==> config.mk <==
export PLATFORM = ihp-sg13g2
export DESIGN_NAME = react_bcd_conv
export DESIGN_NICKNAME = d
export VERILOG_FILES = /design/src/rtl/react_bcd_conv.sv
export SDC_FILE = /design/constraint.sdc
export NUM_CORES = 1
export LEC_CHECK = 0
export ABC_AREA = 1
export BUFFER_PORTS_ARGS = -buffer_cell sg13g2_buf_2
export CORE_MARGIN = 18
export CORE_UTILIZATION = 50
export DETAILED_ROUTE_END_ITERATION = 10
export HOLD_SLACK_MARGIN = 0.06
export PLACE_DENSITY = 0.68
export RECOVER_POWER = 100
export SYNTH_ARGS = -nofsm -noshare
export SYNTH_HDL_FRONTEND = slang
export SYNTH_SLANG_ARGS = --single-unit
==> constraint.sdc <==
create_clock -name i_sysclk -period 1.5 [get_ports i_sysclk]
set_input_delay 0.225 -clock i_sysclk [delete_from_list [all_inputs] [get_ports i_sysclk]]
set_output_delay 0.225 -clock i_sysclk [all_outputs]
set_load 0.01 [all_outputs]
==> src/rtl/react_bcd_conv.sv <==
// -----------------------------------------------------------------------------
// react_bcd_conv
//   Result-formatting stage between the reaction-time counter and the 4-digit
//   7-seg scan driver. A binary reaction time (0.1 ms units) is saturated at
//   9999 and converted to four packed BCD digits by an iterative shift-add-3
//   engine, one bit per clock. A best (lowest) time is kept alongside. The
//   display outputs only change when a conversion completes, so the scan
//   driver never shows a half-converted value.
//
// Ports
//   i_sysclk    in   1   system clock, rising edge
//   i_rst_n     in   1   asynchronous active-low reset
//   i_start     in   1   one-cycle request to convert i_bin_in (IDLE only)
//   i_bin_in    in   W   binary reaction time
//   i_clr_best  in   1   one-cycle request to forget the best time
//   o_bcd_out   out  16  last result {thou,hund,tens,ones}
//   o_best_bcd  out  16  best (lowest) result so far
//   o_busy      out  1   conversion in progress (SHIFT and FIN)
//   o_done      out  1   one-cycle pulse in the cycle the results update
//   o_ovf       out  1   last conversion saturated at 9999
// -----------------------------------------------------------------------------
module react_bcd_conv #(
    parameter int W = 14
) (
    input  logic         i_sysclk,
    input  logic         i_rst_n,
    input  logic         i_start,
    input  logic [W-1:0] i_bin_in,
    input  logic         i_clr_best,
    output logic [15:0]  o_bcd_out,
    output logic [15:0]  o_best_bcd,
    output logic         o_busy,
    output logic         o_done,
    output logic         o_ovf
);

    localparam int           CNT_W = $clog2(W + 1);
    localparam logic [W-1:0] SAT   = W'(9999);

    typedef enum logic [1:0] {
        S_IDLE,
        S_SHIFT,
        S_FIN
    } state_t;

    state_t           r_state;
    logic [W-1:0]     r_shreg;
    logic [W-1:0]     r_valBin;
    logic [15:0]      r_scratch;
    logic [CNT_W-1:0] r_cnt;
    logic             r_ovfPend;
    logic [W-1:0]     r_bestBin;
    logic [15:0]      r_bestBcd;
    logic [15:0]      r_bcdOut;
    logic             r_busy;
    logic             r_done;
    logic             r_ovf;

    logic [15:0]      w_adj;
    logic [W-1:0]     w_effBest;

    // Add-3 correction: any digit of 5 or more would exceed 9 after doubling,
    // so it is pre-biased by 3 to carry correctly into the next nibble.
    always_comb begin
        w_adj = r_scratch;
        for (int i = 0; i < 4; i++) begin
            if (r_scratch[4*i +: 4] >= 4'd5) begin
                w_adj[4*i +: 4] = r_scratch[4*i +: 4] + 4'd3;
            end
        end
    end

    // A clear arriving together with a completion is applied first, so the
    // completing result competes against the cleared value of 9999.
    assign w_effBest = i_clr_best ? SAT : r_bestBin;

    always_ff @(posedge i_sysclk or negedge i_rst_n) begin
        if (!i_rst_n) begin
            r_state   <= S_IDLE;
            r_shreg   <= '0;
            r_valBin  <= '0;
            r_scratch <= '0;
            r_cnt     <= '0;
            r_ovfPend <= 1'b0;
            r_bestBin <= SAT;
            r_bestBcd <= 16'h9999;
            r_bcdOut  <= 16'h0000;
            r_busy    <= 1'b0;
            r_done    <= 1'b0;
            r_ovf     <= 1'b0;
        end else begin
            r_done <= 1'b0;
            if (i_clr_best) begin
                r_bestBin <= SAT;
                r_bestBcd <= 16'h9999;
            end
            case (r_state)
                S_IDLE: begin
                    if (i_start) begin
                        r_shreg   <= (i_bin_in > SAT) ? SAT : i_bin_in;
                        r_valBin  <= (i_bin_in > SAT) ? SAT : i_bin_in;
                        r_ovfPend <= (i_bin_in > SAT);
                        r_scratch <= '0;
                        r_cnt     <= '0;
                        r_busy    <= 1'b1;
                        r_state   <= S_SHIFT;
                    end
                end
                S_SHIFT: begin
                    {r_scratch, r_shreg} <= {w_adj, r_shreg} << 1;
                    r_cnt <= r_cnt + 1'b1;
                    // Raise done on the way into FIN so it is high during FIN.
                    if (r_cnt == CNT_W'(W - 1)) begin
                        r_state <= S_FIN;
                        r_done  <= 1'b1;
                    end
                end
                S_FIN: begin
                    r_bcdOut <= r_scratch;
                    r_ovf    <= r_ovfPend;
                    if (r_valBin < w_effBest) begin
                        r_bestBin <= r_valBin;
                        r_bestBcd <= r_scratch;
                    end
                    r_busy  <= 1'b0;
                    r_state <= S_IDLE;
                end
                default: begin
                    r_state <= S_IDLE;
                    r_busy  <= 1'b0;
                end
            endcase
        end
    end

    assign o_bcd_out  = r_bcdOut;
    assign o_best_bcd = r_bestBcd;
    assign o_busy     = r_busy;
    assign o_done     = r_done;
    assign o_ovf      = r_ovf;

endmodule

==> ihp-sg13g2_excerpts/config.mk <==
# From ihp-sg13g2/config.mk (excerpt)
# A value set with ?= is a default, which the design's own settings replace.
export DONT_USE_CELLS += \
sg13g2_lgcp_1 \
sg13g2_sighold \
sg13g2_slgcp_1 \
sg13g2_dfrbp_2
export IO_PLACER_V ?= Metal2
export IO_PLACER_H ?= Metal3
export CORE_MARGIN ?= 17.5
export PLACE_DENSITY ?= 0.65
export MIN_ROUTING_LAYER    ?= Metal2
export MAX_ROUTING_LAYER    ?= Metal5
==> ihp-sg13g2_excerpts/tech.lef <==
# From ihp-sg13g2/lef/sg13g2_tech.lef (excerpt)
LAYER Metal1
  TYPE ROUTING ;
  DIRECTION HORIZONTAL ;
  PITCH 0.42 ;
  WIDTH 0.16 ;
END Metal1
LAYER Metal2
  TYPE ROUTING ;
  DIRECTION VERTICAL ;
  PITCH 0.48 ;
  WIDTH 0.20 ;
END Metal2
LAYER Metal3
  TYPE ROUTING ;
  DIRECTION HORIZONTAL ;
  PITCH 0.42 ;
  WIDTH 0.20 ;
END Metal3
LAYER Metal4
  TYPE ROUTING ;
  DIRECTION VERTICAL ;
  PITCH 0.48 ;
  WIDTH 0.20 ;
END Metal4
LAYER Metal5
  TYPE ROUTING ;
  DIRECTION HORIZONTAL ;
  PITCH 0.42 ;
  WIDTH 0.20 ;
END Metal5
# From ihp-sg13g2/lef/sg13g2_stdcell.lef (excerpt)
SITE CoreSite
  CLASS CORE ;
  SIZE 0.48 BY 3.78 ;
END CoreSite
==> ihp-sg13g2_excerpts/setRC.tcl <==
# From ihp-sg13g2/setRC.tcl (excerpt)
# kohm/um and pF/um, for estimates until the routed wires are extracted.
set_layer_rc -layer Metal2 -resistance 2.53519E-03 -capacitance 1.69121E-04
set_layer_rc -layer Metal3 -resistance 1.54329E-03 -capacitance 1.82832E-04
set_layer_rc -layer Metal4 -resistance 6.31424E-04 -capacitance 1.66454E-04
set_layer_rc -layer Metal5 -resistance 6.84051E-04 -capacitance 8.57431E-05
set_wire_rc -signal -resistance 2.07259E-03 -capacitance 1.73072E-04
set_wire_rc -clock -resistance 2.48603E-03 -capacitance 1.44812E-04
==> ihp-sg13g2_excerpts/cells.lib <==
/* An excerpt, not the whole library; the values are those that the flow read. It holds, for a
   selection of cell families, the type with the most instances after synthesis of run 1. It also
   covers part of the worst setup path after layout of run 1. Delay tables are given for some arcs
   of that path. Everything else is left out. */
/* ihp-sg13g2/lib/sg13g2_stdcell_typ_1p20V_25C.lib */
library (sg13g2_stdcell_typ_1p20V_25C) {
  delay_model : table_lookup;
  capacitive_load_unit (1,pf);
  leakage_power_unit : "1pW";
  time_unit : "1ns";
  voltage_unit : "1V";
  input_threshold_pct_fall : 50;
  input_threshold_pct_rise : 50;
  nom_temperature : 25;
  nom_voltage : 1.2;
  output_threshold_pct_fall : 50;
  output_threshold_pct_rise : 50;
  slew_lower_threshold_pct_fall : 20;
  slew_lower_threshold_pct_rise : 20;
  slew_upper_threshold_pct_fall : 80;
  slew_upper_threshold_pct_rise : 80;
  operating_conditions (sg13g2_stdcell_typ_1p20V_25C) {
    process : 1;
    temperature : 25;
    voltage : 1.2;
  }
  lu_table_template (TIMING_DELAY_7x7ds1) {
    variable_1 : input_net_transition;
    variable_2 : total_output_net_capacitance;
  }
  cell (sg13g2_buf_2) {
    area : 9.072;
    pin (X) {
      direction : "output";
      function : "A";
      timing () {
        related_pin : "A";
        timing_sense : positive_unate;
        timing_type : combinational;
        cell_rise (TIMING_DELAY_7x7ds1) {
          index_1 ("0.0186, 0.0966, 0.174, 0.3294, 0.6408, 1.263, 2.5074");
          index_2 ("0.001, 0.0468, 0.078, 0.1296, 0.216, 0.36, 0.6");
          values ( \
            "0.0560683, 0.126202, 0.169967, 0.241918, 0.362315, 0.562233, 0.895548", \
            "0.0935084, 0.164723, 0.20844, 0.280341, 0.400506, 0.601202, 0.934418", \
            "0.117733, 0.190429, 0.234213, 0.306203, 0.42641, 0.626761, 0.960431", \
            "0.152792, 0.229717, 0.272788, 0.344359, 0.46425, 0.664215, 0.997503", \
            "0.200937, 0.287749, 0.330368, 0.401223, 0.520785, 0.719891, 1.05289", \
            "0.26609, 0.368462, 0.411913, 0.48229, 0.601108, 0.800279, 1.13212", \
            "0.354724, 0.48041, 0.528316, 0.600564, 0.719995, 0.917843, 1.24889" \
          );
        }
      }
    }
    pin (A) {
      direction : "input";
      capacitance : 0.00261926;
      rise_capacitance : 0.002663;
      fall_capacitance : 0.00257552;
    }
  }
  cell (sg13g2_dfrbpq_1) {
    area : 48.9888;
    cell_leakage_power : 510.516;
    pin (Q) {
      direction : "output";
      function : "IQ";
      timing () {
        related_pin : "CLK";
        timing_sense : non_unate;
        timing_type : rising_edge;
        cell_rise (TIMING_DELAY_7x7ds1) {
          index_1 ("0.0186, 0.0966, 0.174, 0.3294, 0.6408, 1.263, 2.5074");
          index_2 ("0.001, 0.0234, 0.039, 0.0648, 0.108, 0.18, 0.3");
          values ( \
            "0.156312, 0.221556, 0.264872, 0.336742, 0.456284, 0.655461, 0.98727", \
            "0.193883, 0.259702, 0.303134, 0.374646, 0.494267, 0.693571, 1.02603", \
            "0.219552, 0.28525, 0.328671, 0.400172, 0.519756, 0.718981, 1.05283", \
            "0.258003, 0.323679, 0.367198, 0.438686, 0.558207, 0.75734, 1.0894", \
            "0.313349, 0.378983, 0.422406, 0.494019, 0.613563, 0.812697, 1.14462", \
            "0.389671, 0.455303, 0.498808, 0.570266, 0.689911, 0.889149, 1.22102", \
            "0.492522, 0.55849, 0.601935, 0.673454, 0.793027, 0.992345, 1.32417" \
          );
        }
      }
    }
    pin (CLK) {
      direction : "input";
      capacitance : 0.00276968;
      rise_capacitance : 0.00296935;
      fall_capacitance : 0.00253673;
    }
    pin (D) {
      direction : "input";
      capacitance : 0.00141962;
      rise_capacitance : 0.00140953;
      fall_capacitance : 0.00142972;
    }
    pin (RESET_B) {
      direction : "input";
      capacitance : 0.00508666;
      rise_capacitance : 0.00509659;
      fall_capacitance : 0.00507838;
    }
    ff (IQ,IQN) {
      clear : "RESET_B'";
      clocked_on : "CLK";
      next_state : "D";
    }
  }
  cell (sg13g2_inv_1) {
    area : 5.4432;
    cell_leakage_power : 63.0032;
    pin (Y) {
      direction : "output";
      function : "!(A)";
    }
    pin (A) {
      direction : "input";
      capacitance : 0.00286745;
      rise_capacitance : 0.0029192;
      fall_capacitance : 0.00281571;
    }
  }
  cell (sg13g2_nand2_1) {
    area : 7.2576;
    cell_leakage_power : 81.2456;
    pin (Y) {
      direction : "output";
      function : "!(A*B)";
    }
    pin (A) {
      direction : "input";
      capacitance : 0.00288593;
      rise_capacitance : 0.00292764;
      fall_capacitance : 0.00284422;
    }
    pin (B) {
      direction : "input";
      capacitance : 0.00297812;
      rise_capacitance : 0.00309603;
      fall_capacitance : 0.0028602;
    }
  }
  cell (sg13g2_nand2_2) {
    area : 10.8864;
    pin (Y) {
      direction : "output";
      function : "!(A*B)";
      timing () {
        related_pin : "A";
        timing_sense : negative_unate;
        timing_type : combinational;
        cell_rise (TIMING_DELAY_7x7ds1) {
          index_1 ("0.0186, 0.0966, 0.174, 0.3294, 0.6408, 1.263, 2.5074");
          index_2 ("0.001, 0.0468, 0.078, 0.1296, 0.216, 0.36, 0.6");
          values ( \
            "0.0204448, 0.0866931, 0.130066, 0.201709, 0.321519, 0.521535, 0.854174", \
            "0.0389719, 0.129352, 0.17423, 0.246253, 0.366263, 0.566894, 0.898911", \
            "0.0479238, 0.162963, 0.213153, 0.287989, 0.408361, 0.608127, 0.94122", \
            "0.0586559, 0.215349, 0.278572, 0.365618, 0.493871, 0.696396, 1.0294", \
            "0.0700427, 0.290943, 0.376267, 0.490198, 0.644725, 0.866484, 1.20814", \
            "0.0791267, 0.387389, 0.510154, 0.665455, 0.870482, 1.14542, 1.53377", \
            "0.0791996, 0.503868, 0.678895, 0.90381, 1.19155, 1.56492, 2.05927" \
          );
        }
      }
    }
    pin (A) {
      direction : "input";
      capacitance : 0.00559162;
      rise_capacitance : 0.00568422;
      fall_capacitance : 0.00549903;
    }
    pin (B) {
      direction : "input";
      capacitance : 0.00571313;
      rise_capacitance : 0.00595231;
      fall_capacitance : 0.00547395;
    }
  }
}
* Yosys cells after proc, flatten, opt, wreduce, memory -nomap -nowiden
Cells that the tools add are included.
Widths: inputs -> output; s select.
** Cells by class
- Reductions and logical operators :: 6
- Muxes and demuxes :: 24
- Equal/unequal tests :: 5
- Add/subtract/negate cells :: 5
- Bitwise logic cells :: 1
- Magnitude comparators :: 6
** Operators with widths (number)
- $mux 14 :: 5
- $mux 16 :: 4
- $pmux 16 s2 :: 1
- $pmux 14 s2 :: 1
- $ge 4x3->1 const B :: 4
- $mux 4 :: 4
- $gt 14x14->1 const B :: 1
- $lt 14x14->1 :: 1
- $add 4x2->4 const B :: 3
- $pmux 4 s2 :: 1
- $reduce_and 2->1 :: 4
- $add 4x1->4 const B :: 1
- $eq 4x4->1 const B :: 1
- $mux 2 :: 2
- $ne 2x2->1 const B :: 2
- $pmux 2 s2 :: 1
- $add 3x2->3 const B :: 1
- $mux 1 :: 3
- $mux 3 :: 1
- $eq 2x1->1 const B :: 1
- $eq 2x2->1 const B :: 1
- $logic_not 2->1 :: 1
- $pmux 1 s2 :: 1
- $reduce_bool 2->1 :: 1
- $not 1->1 :: 1
** Word-level totals
- Bits of input ports :: 18
- Logic and storage cells :: 59
- Output and inout bits :: 35
- Flip-flop bits (word level) :: 100

* Depth between registers and ports, before layout
Gate-level depths: netlist of run 1.
- Depth in word-level cells :: 4
- Mapped depth :: 21
- Gate-level depth less buffers :: 19

* Least setup slack after synthesis of run 1
No wires, ideal clock.
- Path kind :: input -> register
- Start :: input i_clr_best
- End :: register r_bestBcd[15], in the netlist o_best_bcd[15]
- Buffers on the path :: 2
- Data arrival time :: 1.144 ns
- Setup time :: 0.118 ns
- Cell stages on the path :: 21
- Setup slack :: 0.238 ns
- Path through :: inv_8 > nand2_2 > nand2_2 > nand2_2 > nand2_2 > nand2_2 > nand2_2 > nand2_2 > nand2_1 > nand2_1 > nand2_2 > nand2_2 > nand2_2 > nand2_2 > nand2_2 > nand2_2 > nand2_2 > buf_8 > buf_16 > nand2_2 > nand2_1
** On the way
- Longest elaborated chain between the ends :: 4
** RTL lines
- start: declaration :: line 29 : input logic i_clr_best,
- $mux 14 :: line 75 : assign w_effBest = i_clr_best ? SAT : r_bestBin;
- $lt 14x14->1 :: line 121 : if (r_valBin < w_effBest) begin
- $mux 16 :: line 121
- $mux 16 (*) :: line 97 : case (r_state)
- end signal: assignment :: line 123 : r_bestBcd <= r_scratch;
- end: declaration :: line 53 : logic [15:0] r_bestBcd;
Mark *: on every way between the ends. The rest lies on a longest branch, timed or not.
A chain may end at the register's enable or synchronous reset.

* Worst setup path in the final report of run 1
- Start :: register r_bestBin[1]
- End :: register r_bestBin[7]
** On the way
- Longest elaborated chain between the ends :: 4
** RTL lines
- start: declaration :: line 52 : logic [W-1:0] r_bestBin;
- start signal: assignment :: line 122 : r_bestBin <= r_valBin;
- $mux 14 :: line 75
- $lt 14x14->1 :: line 121
- $mux 14 :: line 121
- $mux 14 :: line 97
No other way between the ends.

* Cells and area after synthesis of run 1, for the excerpt's cell types
** Instances and area
- nand2_1 :: number 123, area of all instances 892.7 um^2
- dfrbpq_1 :: number 100, area of all instances 4898.9 um^2
- inv_1 :: number 66, area of all instances 359.3 um^2
- nand2_2 :: number 26, area of all instances 283.0 um^2
- buf_2 :: number 1, area of all instances 9.1 um^2
- types not in the excerpt (20) :: number 212, area of all instances 2033.2 um^2
- all cells :: number 528, area of all instances 8476.1 um^2

* Slew, load and delay along the final worst setup path of run 1
Extracted parasitics: loads include the wires, and delays are computed at the effective capacitance, not at the whole load.
** Launch
- Path kind :: register -> register
- Clock arrival at the launching flip-flop :: 0.3339 ns
** Arcs
- dfrbpq_1 :: arc CLK->Q, edge in and out rise->rise, input wire delay 0.0000 ns, slew at the input 0.0355 ns, fanout 1, load capacitance 0.0077 pF, cell delay 0.1840 ns, output arrival 0.5179 ns
- nand2_2 :: arc B->Y, edge in and out rise->fall, input wire delay 0.0001 ns, slew at the input 0.0414 ns, fanout 3, load capacitance 0.0207 pF, cell delay 0.0848 ns, output arrival 0.6028 ns
- nand2_2 :: arc A->Y, edge in and out fall->rise, input wire delay 0.0003 ns, slew at the input 0.0729 ns, fanout 1, load capacitance 0.0097 pF, cell delay 0.0490 ns, output arrival 0.6521 ns
- nand2_2 :: arc B->Y, edge in and out rise->fall, input wire delay 0.0001 ns, slew at the input 0.0387 ns, fanout 1, load capacitance 0.0067 pF, cell delay 0.0524 ns, output arrival 0.7047 ns
- nand2_2 :: arc B->Y, edge in and out fall->rise, input wire delay 0.0001 ns, slew at the input 0.0360 ns, fanout 1, load capacitance 0.0065 pF, cell delay 0.0384 ns, output arrival 0.7431 ns
- nand2_2 :: arc A->Y, edge in and out rise->fall, input wire delay 0.0001 ns, slew at the input 0.0292 ns, fanout 1, load capacitance 0.0065 pF, cell delay 0.0430 ns, output arrival 0.7862 ns
- nand2_2 :: arc A->Y, edge in and out fall->rise, input wire delay 0.0000 ns, slew at the input 0.0332 ns, fanout 1, load capacitance 0.0063 pF, cell delay 0.0321 ns, output arrival 0.8183 ns
- nand2_2 :: arc A->Y, edge in and out rise->fall, input wire delay 0.0000 ns, slew at the input 0.0326 ns, fanout 1, load capacitance 0.0037 pF, cell delay 0.0377 ns, output arrival 0.8560 ns
- nand2_1 :: arc A->Y, edge in and out fall->rise, input wire delay 0.0000 ns, slew at the input 0.0318 ns, fanout 1, load capacitance 0.0036 pF, cell delay 0.0342 ns, output arrival 0.8902 ns
- nand2_1 :: arc A->Y, edge in and out rise->fall, input wire delay 0.0000 ns, slew at the input 0.0298 ns, fanout 1, load capacitance 0.0034 pF, cell delay 0.0436 ns, output arrival 0.9339 ns
- nand2_1 :: arc A->Y, edge in and out fall->rise, input wire delay 0.0000 ns, slew at the input 0.0390 ns, fanout 1, load capacitance 0.0064 pF, cell delay 0.0450 ns, output arrival 0.9788 ns
- nand2_2 :: arc A->Y, edge in and out rise->fall, input wire delay 0.0000 ns, slew at the input 0.0456 ns, fanout 1, load capacitance 0.0059 pF, cell delay 0.0465 ns, output arrival 1.0254 ns
- nand2_2 :: arc A->Y, edge in and out fall->rise, input wire delay 0.0000 ns, slew at the input 0.0378 ns, fanout 1, load capacitance 0.0041 pF, cell delay 0.0299 ns, output arrival 1.0553 ns
- nand2_1 :: arc A->Y, edge in and out rise->fall, input wire delay 0.0000 ns, slew at the input 0.0314 ns, fanout 1, load capacitance 0.0066 pF, cell delay 0.0582 ns, output arrival 1.1136 ns
- nand2_2 :: arc A->Y, edge in and out fall->rise, input wire delay 0.0001 ns, slew at the input 0.0531 ns, fanout 1, load capacitance 0.0064 pF, cell delay 0.0378 ns, output arrival 1.1514 ns
- nand2_2 :: arc A->Y, edge in and out rise->fall, input wire delay 0.0000 ns, slew at the input 0.0349 ns, fanout 6, load capacitance 0.0315 pF, cell delay 0.1019 ns, output arrival 1.2533 ns
- nand2_2 :: arc A->Y, edge in and out fall->rise, input wire delay 0.0002 ns, slew at the input 0.1155 ns, fanout 5, load capacitance 0.0222 pF, cell delay 0.0857 ns, output arrival 1.3392 ns
- buf_2 :: arc A->X, edge in and out rise->rise, input wire delay 0.0001 ns, slew at the input 0.0722 ns, fanout 7, load capacitance 0.0368 pF, cell delay 0.1367 ns, output arrival 1.4761 ns
- nand2_1 :: arc A->Y, edge in and out rise->fall, input wire delay 0.0010 ns, slew at the input 0.0847 ns, fanout 1, load capacitance 0.0054 pF, cell delay 0.0709 ns, output arrival 1.5480 ns
- nand2_1 :: arc A->Y, edge in and out fall->rise, input wire delay 0.0000 ns, slew at the input 0.0522 ns, fanout 1, load capacitance 0.0023 pF, cell delay 0.0360 ns, output arrival 1.5840 ns
** At the end point
- Data arrival time :: 1.5841 ns
- Data required time :: 1.7176 ns
- Setup slack :: 0.1336 ns

==> results.sh, run 1 <==
export IMPL_dr_pass1_iters=6
export IMPL_routed_wl_metal4_um=187
export IMPL_hp_class="primary input to flip-flop"
export IMPL_ctsHtreeMaxLevel=4
export IMPL_final_cell_mix="nand2_1 (127), dfrbpq_1 (100), buf_1 (87)"
export IMPL_cts_tree="built"
export IMPL_synth_nets=546
export IMPL_r2r_start="r_bestBin[1]$_DFF_PN1_"
export IMPL_clk_path_buf_depth=2
export IMPL_drv_fanout=1
export IMPL_maxSlewViolCount=0
export IMPL_drtIter0Drc=210
export IMPL_metal2_length_um=7720
export IMPL_ir_drop_mv=10.3
export IMPL_route_metal3_wl_um=6510
export IMPL_die_area_sq_um=27600
export IMPL_max_slew_margin=0.900
export IMPL_antenna_found_initial=0
export IMPL_fin_hold_ws_ns=0.0930
export IMPL_initial_core_util=0.509
export IMPL_syn_to_final_growth_pct=12.8
export IMPL_num_vias=3715
export IMPL_grt_overflow_total=0
export IMPL_final_hold_violation_count=0
export IMPL_post_cts_setup_buffers=0
export IMPL_n_tap_cell=0
export IMPL_ys_warn_count=1
export IMPL_seqCellArea_sq_um=4900
export IMPL_synth_distinct_cells=25
export IMPL_clkSinkCount=100
export IMPL_fin_crit_sh=0.911
export IMPL_io_pins=53
export IMPL_drive_gt1_frac=0.110
export IMPL_leakage_nw=485
export IMPL_fin_util=0.574
export IMPL_rsz0062_at_grt="no"
export IMPL_r2r_end="r_bestBin[7]$_DFF_PN0_"
export IMPL_ys_seq_area_frac=0.578
export IMPL_first_global_vias=3854
export IMPL_endpoint_kind="flip-flop"
export IMPL_timing_worst_setup_path_type="flip-flop to flip-flop"
export IMPL_grt_use_total=0.0740
export IMPL_crit_fanout=7
export IMPL_p_per_area_nw_per_um2=903
export IMPL_syn_cell_area_sq_um=8480
export IMPL_avgSynthCellArea_sq_um=16.1
export IMPL_rows=34
export IMPL_fmax_mhz=732
export IMPL_final_common_cell="nand2_1"
export IMPL_wl_per_cell_um=22.4
export IMPL_cp_required_ns=1.72
export IMPL_rr_worst_depth=19
export IMPL_dp_cells=616
export IMPL_path_clk_slew_ns=0.04
export IMPL_root_buffer="buf_4"
export IMPL_gp_congestion=0.499
export IMPL_ant_nets=0
export IMPL_holdPathEnd="r_valBin[4]$_DFFE_PN0P_"
export IMPL_tightest_slew_ns=0.251
export IMPL_drc_errors=0
export IMPL_synth_seq_cells=100
export IMPL_clk_latency_ns=0.34
export IMPL_maxCapViolations=0
export IMPL_arrival_ns=1.58
export IMPL_skew_ns=0.00564
export IMPL_fin_crit_ns=1.37
export IMPL_multiInputGateArea_sq_um=2920
export IMPL_port_buffer_count=52
export IMPL_postSynthCellCount=528
export IMPL_ys_flop_type="dfrbpq_1"
export IMPL_layout_nets=653
export IMPL_grt_max_degree=17
export IMPL_dpl_hpwl_um=11700
export IMPL_wl_um=14400
export IMPL_die_y_um=166
export IMPL_violations="max-fanout violations"
export IMPL_layoutNonFillerInstCount=645
export IMPL_worstHoldStart="i_bin_in[4]"
export IMPL_start_kind="flip-flop"
export IMPL_fillers=939
export IMPL_coreArea_sq_um=16700
export IMPL_numCtsBuffers=17
export IMPL_setup_violations=0
export IMPL_whs_path_depth=3
export IMPL_dieWidth_um=166
export IMPL_grt_pass1_wl_um=24000
export IMPL_r2r_slack_ns=0.13
export IMPL_num_antenna_cells=0
export IMPL_avgViaCountPerCell=5.76
export IMPL_status="finished, violations left"
critical path: stages (launching register included):
cell      delay [ns]
dfrbpq_1        0.18
nand2_2         0.08
nand2_2         0.05
nand2_2         0.05
nand2_2         0.04
nand2_2         0.04
nand2_2         0.03
nand2_2         0.04
nand2_1         0.03
nand2_1         0.04
nand2_1         0.04
nand2_2         0.05
nand2_2         0.03
nand2_1         0.06
nand2_2         0.04
nand2_2         0.10
nand2_2         0.09
buf_2           0.14
nand2_1         0.07
nand2_1         0.04
state kept, by name, indices dropped and copies added, names as in the netlist:
name and flops:
o_ovf 1, r_valBin 14, o_busy 1, o_done 1, r_state 2, r_scratch 16
o_best_bcd 16, r_bestBin 14, r_shreg 14, o_bcd_out 16, r_cnt 4, r_ovfPend 1
synth_stat cells (3+ instances only):
| library cell | count | area [sq um] |
|---|---|---|
| a21oi_1 | 9 | 81.6 |
| nor2_1 | 29 | 210 |
| nor2b_1 | 10 | 90.7 |
| inv_1 | 66 | 359 |
| buf_4 | 3 | 43.5 |
| a22oi_1 | 20 | 217 |
| nand2_2 | 26 | 283 |
| o21ai_1 | 62 | 562 |
| nand2_1 | 123 | 893 |
| nand3_1 | 39 | 354 |
| buf_1 | 17 | 123 |
| xnor2_1 | 4 | 58.1 |
| dfrbpq_1 | 100 | 4900 |
worst max path at each step:
stage / from / endpoint / depth (start not counted)
after global placement: i_clr_best / o_best_bcd[1]$_DFF_PN0_ / 21
after CTS: r_valBin[1]$_DFFE_PN0P_ / o_best_bcd[1]$_DFF_PN0_ / 19
after detailed placement: i_clr_best / o_best_bcd[1]$_DFF_PN0_ / 21
after floorplan: i_clr_best / o_best_bcd[15]$_DFF_PN1_ / 21
final: r_bestBin[1]$_DFF_PN1_ / r_bestBin[7]$_DFF_PN0_ / 19
after global routing: r_valBin[0]$_DFFE_PN0P_ / o_best_bcd[3]$_DFF_PN1_ / 19
per-stage QoR:
| step | setup WS (ns) | instance area [sq um] | setup TNS (ns) | power (mW) |
|---|---|---|---|---|
| 4_1_cts | 0.106 | 9650 | 0 | 8.75 |
| 3_5_place_dp | -0.0579 | 9190 | -0.514 | 7.26 |
| 5_1_grt | 0.0187 | 9560 | 0 | 9.12 |
| 6_report | 0.134 | 9560 | 0 | 8.63 |
| 3_3_place_gp | 0.00350 | 9190 | 0 | 7.19 |
| 2_1_floorplan | 0.238 | 8480 | 0 | 6.52 |
cells by family (layout without fill, tap and decap cells):
group           Yosys count  after routing  share of synthesized area
compound gates           94             94                      0.106
xor+xnor                  4              4                    0.00685
buf+inv                  91            208                     0.0762
flops                   100            100                      0.578
mux                       2              2                    0.00428
simple gates            237            237                      0.228
layer usage:
metal | track usage | vias to the layer above | part of all wire
Metal2 | 0.185 | 1665 | 0.54
Metal3 | 0.119 | 44 | 0.45
Metal1 | - | 2006 | -
Metal5 | 0 | - | 0
Metal4 | 0 | 0 | 0.013
where the power goes:
part	total [mW]	internal, mW	switching (mW)
Clock	1.48	0.829	0.655
Sequential	5.16	4.84	0.316
Combinational	1.99	0.748	1.25
layout make-up:
| class | count | share of cell area |
|---|---|---|
| clock inverter | 12 | 0.00683 |
| inverter | 67 | 0.0397 |
| clock buffer | 17 | 0.0410 |
| multi-input combinational | 337 | 0.305 |
| timing repair buffer | 112 | 0.0949 |
| sequential | 100 | 0.512 |
repair_timing:
action	CTS	global route
endpoints found under the setup margin	0	5
hold buffers	0	0
gates resized for setup	0	2
Power figures use the tool's default switching activity.
==> run 2, diff against run 1 <==
--- a/config.mk
+++ b/config.mk
@@ -5,13 +5,12 @@
 export SDC_FILE = /design/constraint.sdc
 export NUM_CORES = 1
 export LEC_CHECK = 0
-export ABC_AREA = 1
 export BUFFER_PORTS_ARGS = -buffer_cell sg13g2_buf_2
 export CORE_MARGIN = 18
 export CORE_UTILIZATION = 50
 export DETAILED_ROUTE_END_ITERATION = 10
 export HOLD_SLACK_MARGIN = 0.06
-export PLACE_DENSITY = 0.68
+export PLACE_DENSITY = 0.66
 export RECOVER_POWER = 100
 export SYNTH_ARGS = -nofsm -noshare
 export SYNTH_HDL_FRONTEND = slang
==> run 2 against run 1 <==
  * The run still ends with max-fanout violations unresolved
  * First-iteration DRC count up 120%
  * Synthesized area is 25% higher
  * Cell count up 28%
  * Via count rose by 48%
  * Flip-flop and latch count stayed put
  * Setup slack got worse by 0.022 ns
  * Power increased by 25%
  * Combinational power up 57%
  * Critical endpoint is now o_best_bcd[4]$_DFF_PN1_
==> results.sh, run 2 <==
export IMPL_status="finished, violations left"
export IMPL_violations="max-fanout violations"
export IMPL_skew_ns=0.00854
export IMPL_dr_pass1_iters=5
export IMPL_synth_distinct_cells=27
export IMPL_p_total_mw=10.8
export IMPL_wl_per_cell_um=26.3
export IMPL_setup_violations=0
export IMPL_avgSynthCellArea_sq_um=15.5
export IMPL_synth_simple_area_share=0.280
export IMPL_numCtsBuffers=17
export IMPL_syn_to_final_growth_pct=16.5
export IMPL_post_synth_top_area_cell="dfrbpq_1"
export IMPL_arrival_ns=1.56
export IMPL_first_global_vias=5452
export IMPL_num_antenna_cells=0
export IMPL_synth_nets=706
export IMPL_final_hold_violation_count=0
export IMPL_seqCellArea_sq_um=4910
export IMPL_root_buffer="buf_8"
export IMPL_grt_pass1_wl_um=35000
export IMPL_hp_class="primary input to flip-flop"
export IMPL_die_area_sq_um=33100
export IMPL_ys_warn_count=1
export IMPL_timing_worst_setup_path_type="flip-flop to flip-flop"
export IMPL_maxSlewViolCount=0
export IMPL_syn_cell_area_sq_um=10600
export IMPL_synth_seq_cells=100
export IMPL_drc_errors=0
export IMPL_ant_nets=0
export IMPL_drv_fanout=1
export IMPL_clkPwrFrac=0.225
export IMPL_wl_um=21600
export IMPL_grt_overflow_total=0
export IMPL_layout_nets=831
export IMPL_synth_area_leaders="dfrbpq_1 (46%), nor2_1 (4.7%), a221oi_1 (4.2%), o21ai_1 (3.7%), buf_1 (3.6%)"
export IMPL_tightest_slew_ns=0.330
export IMPL_maxCapViolations=0
export IMPL_avgViaCountPerCell=6.68
export IMPL_synth_top_cell_area_share=0.461
export IMPL_synth_comb_area_leader="simple AND/OR/NAND/NOR gates"
export IMPL_p_int_mw=7.65
export IMPL_crit_fanout=8
export IMPL_postSynthCellCount=688
export IMPL_comb_power_share=0.290
export IMPL_ys_seq_area_frac=0.461
export IMPL_ys_flop_type="dfrbpq_1"
export IMPL_ctsHtreeMaxLevel=4
export IMPL_synthMuxAreaShare=0.0341
export IMPL_ir_drop_mv=19.5
export IMPL_cts_tree="built"
export IMPL_n_tap_cell=0
export IMPL_synth_compound_area_frac=0.133
export IMPL_num_vias=5499
export IMPL_clk_latency_ns=0.30
export IMPL_drtIter0Drc=454
export IMPL_grt_use_total=0.0896
export IMPL_dpl_hpwl_um=16700
export IMPL_multiInputGateArea_sq_um=4850
export IMPL_cts_hold_buffers=0
export IMPL_port_buffer_count=52
export IMPL_initial_core_util=0.509
export IMPL_power_frac_seq=0.485
export IMPL_die_y_um=182
export IMPL_fillers=1129
export IMPL_endpoint_kind="flip-flop"
export IMPL_grt_max_degree=17
export IMPL_final_cell_mix="buf_1 (136), dfrbpq_1 (93), nor2_1 (69)"
export IMPL_antenna_found_initial=0
export IMPL_clk_path_buf_depth=2
export IMPL_fmax_mhz=720
export IMPL_dieWidth_um=182
export IMPL_synth_xor_area_share=0.00683
export IMPL_leakage_nw=603
export IMPL_power_switching_mw=3.15
export IMPL_path_clk_slew_ns=0.03
export IMPL_fin_crit_sh=0.926
export IMPL_synth_common_cells="dfrbpq_1 (100), nor2_1 (69), buf_1 (53)"
export IMPL_swShare=0.291
export IMPL_start_kind="flip-flop"
export IMPL_cp_required_ns=1.67
export IMPL_tns_ns=0
export IMPL_max_slew_margin=0.868
export IMPL_drive_gt1_frac=0.0960
export IMPL_io_pins=53
export IMPL_clkSinkCount=100
export IMPL_synth_most_common_cell="dfrbpq_1"
export IMPL_fin_crit_ns=1.39
export IMPL_rows=38
export IMPL_final_common_cell="buf_1"
export IMPL_p_per_area_nw_per_um2=871
export IMPL_coreArea_sq_um=20900
export IMPL_gp_congestion=0.485
==> run 2: final cells by class <==
cell class / instances / area share
Sequential cell: 100 / 0.397
Multi-Input combinational cell: 474 / 0.392
Timing Repair Buffer: 186 / 0.131
Clock buffer: 17 / 0.0605
Inverter: 34 / 0.0149
Clock inverter: 12 / 0.00527
==> run 2: worst max-delay path, cell delays in order, from the launching register on <==
cell and delay (ns):
dfrbpq_1 0.19, nor2b_1 0.11, o21ai_1 0.09, o21ai_1 0.13, buf_1 0.12, buf_2 0.12, buf_2 0.13, nor3_1 0.06
a221oi_1 0.19, nand3b_1 0.12
==> run 2: worst paths after layout <==
path                                    startpoint                  endpoint  slack (ns)  cells past startpoint
hold / removal                         i_bin_in[4]    r_shreg[4]$_DFFE_PN0P_        0.11                      3
max in group asynchronous                  i_rst_n   r_valBin[7]$_DFFE_PN0P_        0.62                      4
min in group asynchronous                  i_rst_n  r_valBin[12]$_DFFE_PN0P_        0.41                      2
hold reg to reg            r_shreg[13]$_DFFE_PN0P_   r_shreg[13]$_DFFE_PN0P_        0.29                      2
setup / recovery           r_bestBin[11]$_DFF_PN0_   o_best_bcd[4]$_DFF_PN1_        0.11                      9
setup reg to reg           r_bestBin[11]$_DFF_PN0_   o_best_bcd[4]$_DFF_PN1_        0.11                      9
==> run 2: power groups by stage <==
stage / combinational, mW / clock [mW] / sequential (mW)
final: 3.13 / 2.42 / 5.24
after global routing: 3.47 / 2.56 / 5.32
after CTS: 3.09 / 2.45 / 5.23
after detailed placement: 3.06 / 0 / 5.26
after global placement: 2.96 / 0 / 5.23
after floorplan: 2.15 / 0 / 4.95
==> run 2: logic make-up (layout without fill, tap and decap cells) <==
family / Yosys count / count (layout)
xor+xnor: 5 / 5
mux: 20 / 20
flops: 100 / 100
simple gates: 322 / 322
compound gates: 127 / 127
buf+inv: 114 / 249
==> run 2: routing by layer <==
layer	vias up	GRT usage	wire, um
Metal1	2757	-	-
Metal2	2573	0.223	11000
Metal3	169	0.143	9890
Metal4	0	0.00123	783
Metal5	-	0	0
==> run 2: repair_timing <==
item,CTS,global route
setup buffers,0,6
resized for setup,0,16
endpoints found under the hold margin,0,0
setup endpoints to repair,0,24
==> run 2: through the flow <==
stage | worst slack, ns | std cells | hold WS, ns | util | area [sq um]
floorplan | 0.148 | 688 | 0.264 | - | 10600
global placement | -0.00973 | 787 | 0.282 | 0.555 | 11600
detailed placement | -0.0409 | 788 | 0.282 | 0.556 | 11600
CTS | 0.00401 | 817 | 0.0933 | 0.595 | 12400
global route | -0.000106 | 823 | 0.101 | 0.593 | 12400
finish | 0.111 | 823 | 0.109 | 0.593 | 12400
==> run 3, diff against run 2 <==
--- a/config.mk
+++ b/config.mk
@@ -5,7 +5,7 @@
 export SDC_FILE = /design/constraint.sdc
 export NUM_CORES = 1
 export LEC_CHECK = 0
-export BUFFER_PORTS_ARGS = -buffer_cell sg13g2_buf_2
+export BUFFER_PORTS_ARGS = -buffer_cell sg13g2_buf_4
 export CORE_MARGIN = 18
 export CORE_UTILIZATION = 50
 export DETAILED_ROUTE_END_ITERATION = 10
==> run 3 against run 2 <==
  * The flow still finishes with violations (max-fanout violations)
  * Maximum frequency fell by 3.8%
  * Worst hold slack about the same
  * Via count is 1.4% lower
  * Die area stayed put
  * Critical path type unchanged
  * Largest cell class unchanged
==> results.sh, run 3 (same netlist as run 2, synthesis figures left out) <==
export IMPL_status="finished, violations left"
export IMPL_violations="max-fanout violations"
export IMPL_crit_slowest_cell="dfrbpq_1"
export IMPL_ant_nets=0
export IMPL_final_cell_mix="dfrbpq_1 (97), buf_1 (95), nor2_1 (69)"
export IMPL_grt_overflow_total=0
export IMPL_die_y_um=182
export IMPL_grt_use_total=0.0872
export IMPL_tns_ns=0
export IMPL_clk_latency_ns=0.30
export IMPL_dr_pass1_iters=5
export IMPL_worstPathCellList="nand4_1 > nand2_1 > nand4_1 > a221oi_1 > buf_2 > buf_2 > buf_1 > or4_1 > nand3b_1"
export IMPL_antenna_found_initial=0
export IMPL_endpoint_kind="flip-flop"
export IMPL_worstHoldStart="i_bin_in[5]"
export IMPL_crit_fanout=7
export IMPL_gp_congestion=0.490
export IMPL_grt_pass1_wl_um=34100
export IMPL_skew_ns=0.0119
export IMPL_syn_to_final_growth_pct=19.1
export IMPL_coreArea_sq_um=20900
export IMPL_avgViaCountPerCell=6.69
export IMPL_wl_per_cell_um=26.1
export IMPL_p_total_mw=11.0
export IMPL_layout_nets=819
export IMPL_maxSlewViolCount=0
export IMPL_ir_drop_mv=15.5
export IMPL_dp_cells=781
export IMPL_root_buffer="buf_8"
export IMPL_p_per_area_nw_per_um2=867
export IMPL_arrival_ns=1.62
export IMPL_cp_num_buf_inv=3
export IMPL_dieWidth_um=182
export IMPL_fmax_mhz=693
export IMPL_ctsHtreeMaxLevel=4
export IMPL_holdPathEnd="r_shreg[5]$_DFFE_PN0P_"
export IMPL_hp_class="primary input to flip-flop"
export IMPL_initial_core_util=0.509
export IMPL_clkSinkCount=100
export IMPL_fin_util=0.606
export IMPL_dpl_hpwl_um=16500
export IMPL_setup_violations=0
export IMPL_clk_path_buf_depth=2
export IMPL_first_global_vias=5404
export IMPL_rsz0062_at_grt="yes"
export IMPL_drv_fanout=1
export IMPL_final_common_cell="dfrbpq_1"
export IMPL_cp_required_ns=1.68
export IMPL_grt_max_degree=17
export IMPL_drtIter0Drc=354
export IMPL_max_slew_margin=0.869
export IMPL_cts_hold_buffers=0
export IMPL_whs_path_depth=3
export IMPL_maxCapViolations=0
export IMPL_rr_worst_depth=9
export IMPL_port_buffer_count=52
export IMPL_leakage_nw=594
export IMPL_crit_path_max_incr_delay_ns=0.25
export IMPL_layoutNonFillerInstCount=811
export IMPL_fin_crit_sh=0.962
export IMPL_timing_worst_setup_path_type="flip-flop to flip-flop"
export IMPL_tightest_slew_ns=0.329
export IMPL_num_antenna_cells=0
export IMPL_start_kind="flip-flop"
export IMPL_num_vias=5423
export IMPL_cts_tree="built"
export IMPL_drc_errors=0
export IMPL_path_clk_slew_ns=0.03
export IMPL_r2r_start="r_valBin[2]$_DFFE_PN0P_"
export IMPL_r2r_slack_ns=0.06
export IMPL_drive_gt1_frac=0.0974
export IMPL_r2r_end="o_best_bcd[11]$_DFF_PN1_"
export IMPL_io_pins=53
export IMPL_final_hold_violation_count=0
export IMPL_fin_crit_ns=1.44
export IMPL_wl_um=21200
export IMPL_n_tap_cell=0
export IMPL_rows=38
export IMPL_crit_family="simple AND/OR/NAND/NOR gates"
export IMPL_die_area_sq_um=33100
export IMPL_numCtsBuffers=17
-- run 3: changes by cell type in the layout (fill, tap and decap cells not counted), sizes merged --
| cell | before | now |
|---|---|---|
| buf | 203 | 168 |
| dlygate4sd2 | 0 | 23 |
-- run 3: timing repair --
item | in CTS | in global routing
setup endpoints to repair | 0 | 19
setup buffers | 0 | 1
resized for setup | 0 | 6
-- run 3: power breakdown --
group	internal (mW)	switching [mW]
Clock	1.62	0.797
Sequential	4.70	0.523
Combinational	1.53	1.79
Total	7.86	3.11
-- run 3: routing by layer --
metal	vias up	GRT usage	wire, um
Metal3	176	0.142	9760
Metal1	2735	-	-
Metal4	0	0	736
Metal5	-	0	0
Metal2	2512	0.216	10700
-- run 3: worst register-to-register path: cells and delay by family, from the launching register on --
family | cells | stage delay, ns
AND/OR/NAND/NOR | 5 | 0.50
buffers and inverters | 3 | 0.39
flip-flops | 1 | 0.25
AO/OA/AOI/OAI | 1 | 0.20
-- run 3: final cells by class --
class	instances	area, sq um
clock buffer	17	749
clock inverter	12	65.3
fill	1099	8230
inverter	34	185
multi-input combinational	474	4840
sequential	100	4900
timing repair buffer	174	1910
-- run 3: worst max-delay path by stage --
stage | start | endpoint | slack, ns | cells after the start
6_report | r_valBin[2]$_DFFE_PN0P_ | o_best_bcd[11]$_DFF_PN1_ | 0.06 | 9
4_1_cts | r_valBin[5]$_DFFE_PN0P_ | o_best_bcd[4]$_DFF_PN1_ | 0.04 | 9
3_5_place_dp | i_clr_best | r_bestBin[9]$_DFF_PN1_ | -0.08 | 12
3_3_place_gp | i_clr_best | r_bestBin[7]$_DFF_PN0_ | 0.04 | 10
5_1_grt | r_valBin[7]$_DFFE_PN0P_ | o_best_bcd[3]$_DFF_PN1_ | -0.03 | 10
2_1_floorplan | i_clr_best | o_best_bcd[11]$_DFF_PN1_ | 0.15 | 12
-- run 3: per-stage QoR --
step                worst slack, ns  hold WS, ns  cell area (sq um)
floorplan                     0.148        0.264              10600
CTS                          0.0432       0.0974              12700
detailed placement          -0.0756        0.282              11900
finish                       0.0565        0.109              12700
global route                -0.0269       0.0984              12700
global placement             0.0387        0.279              11900
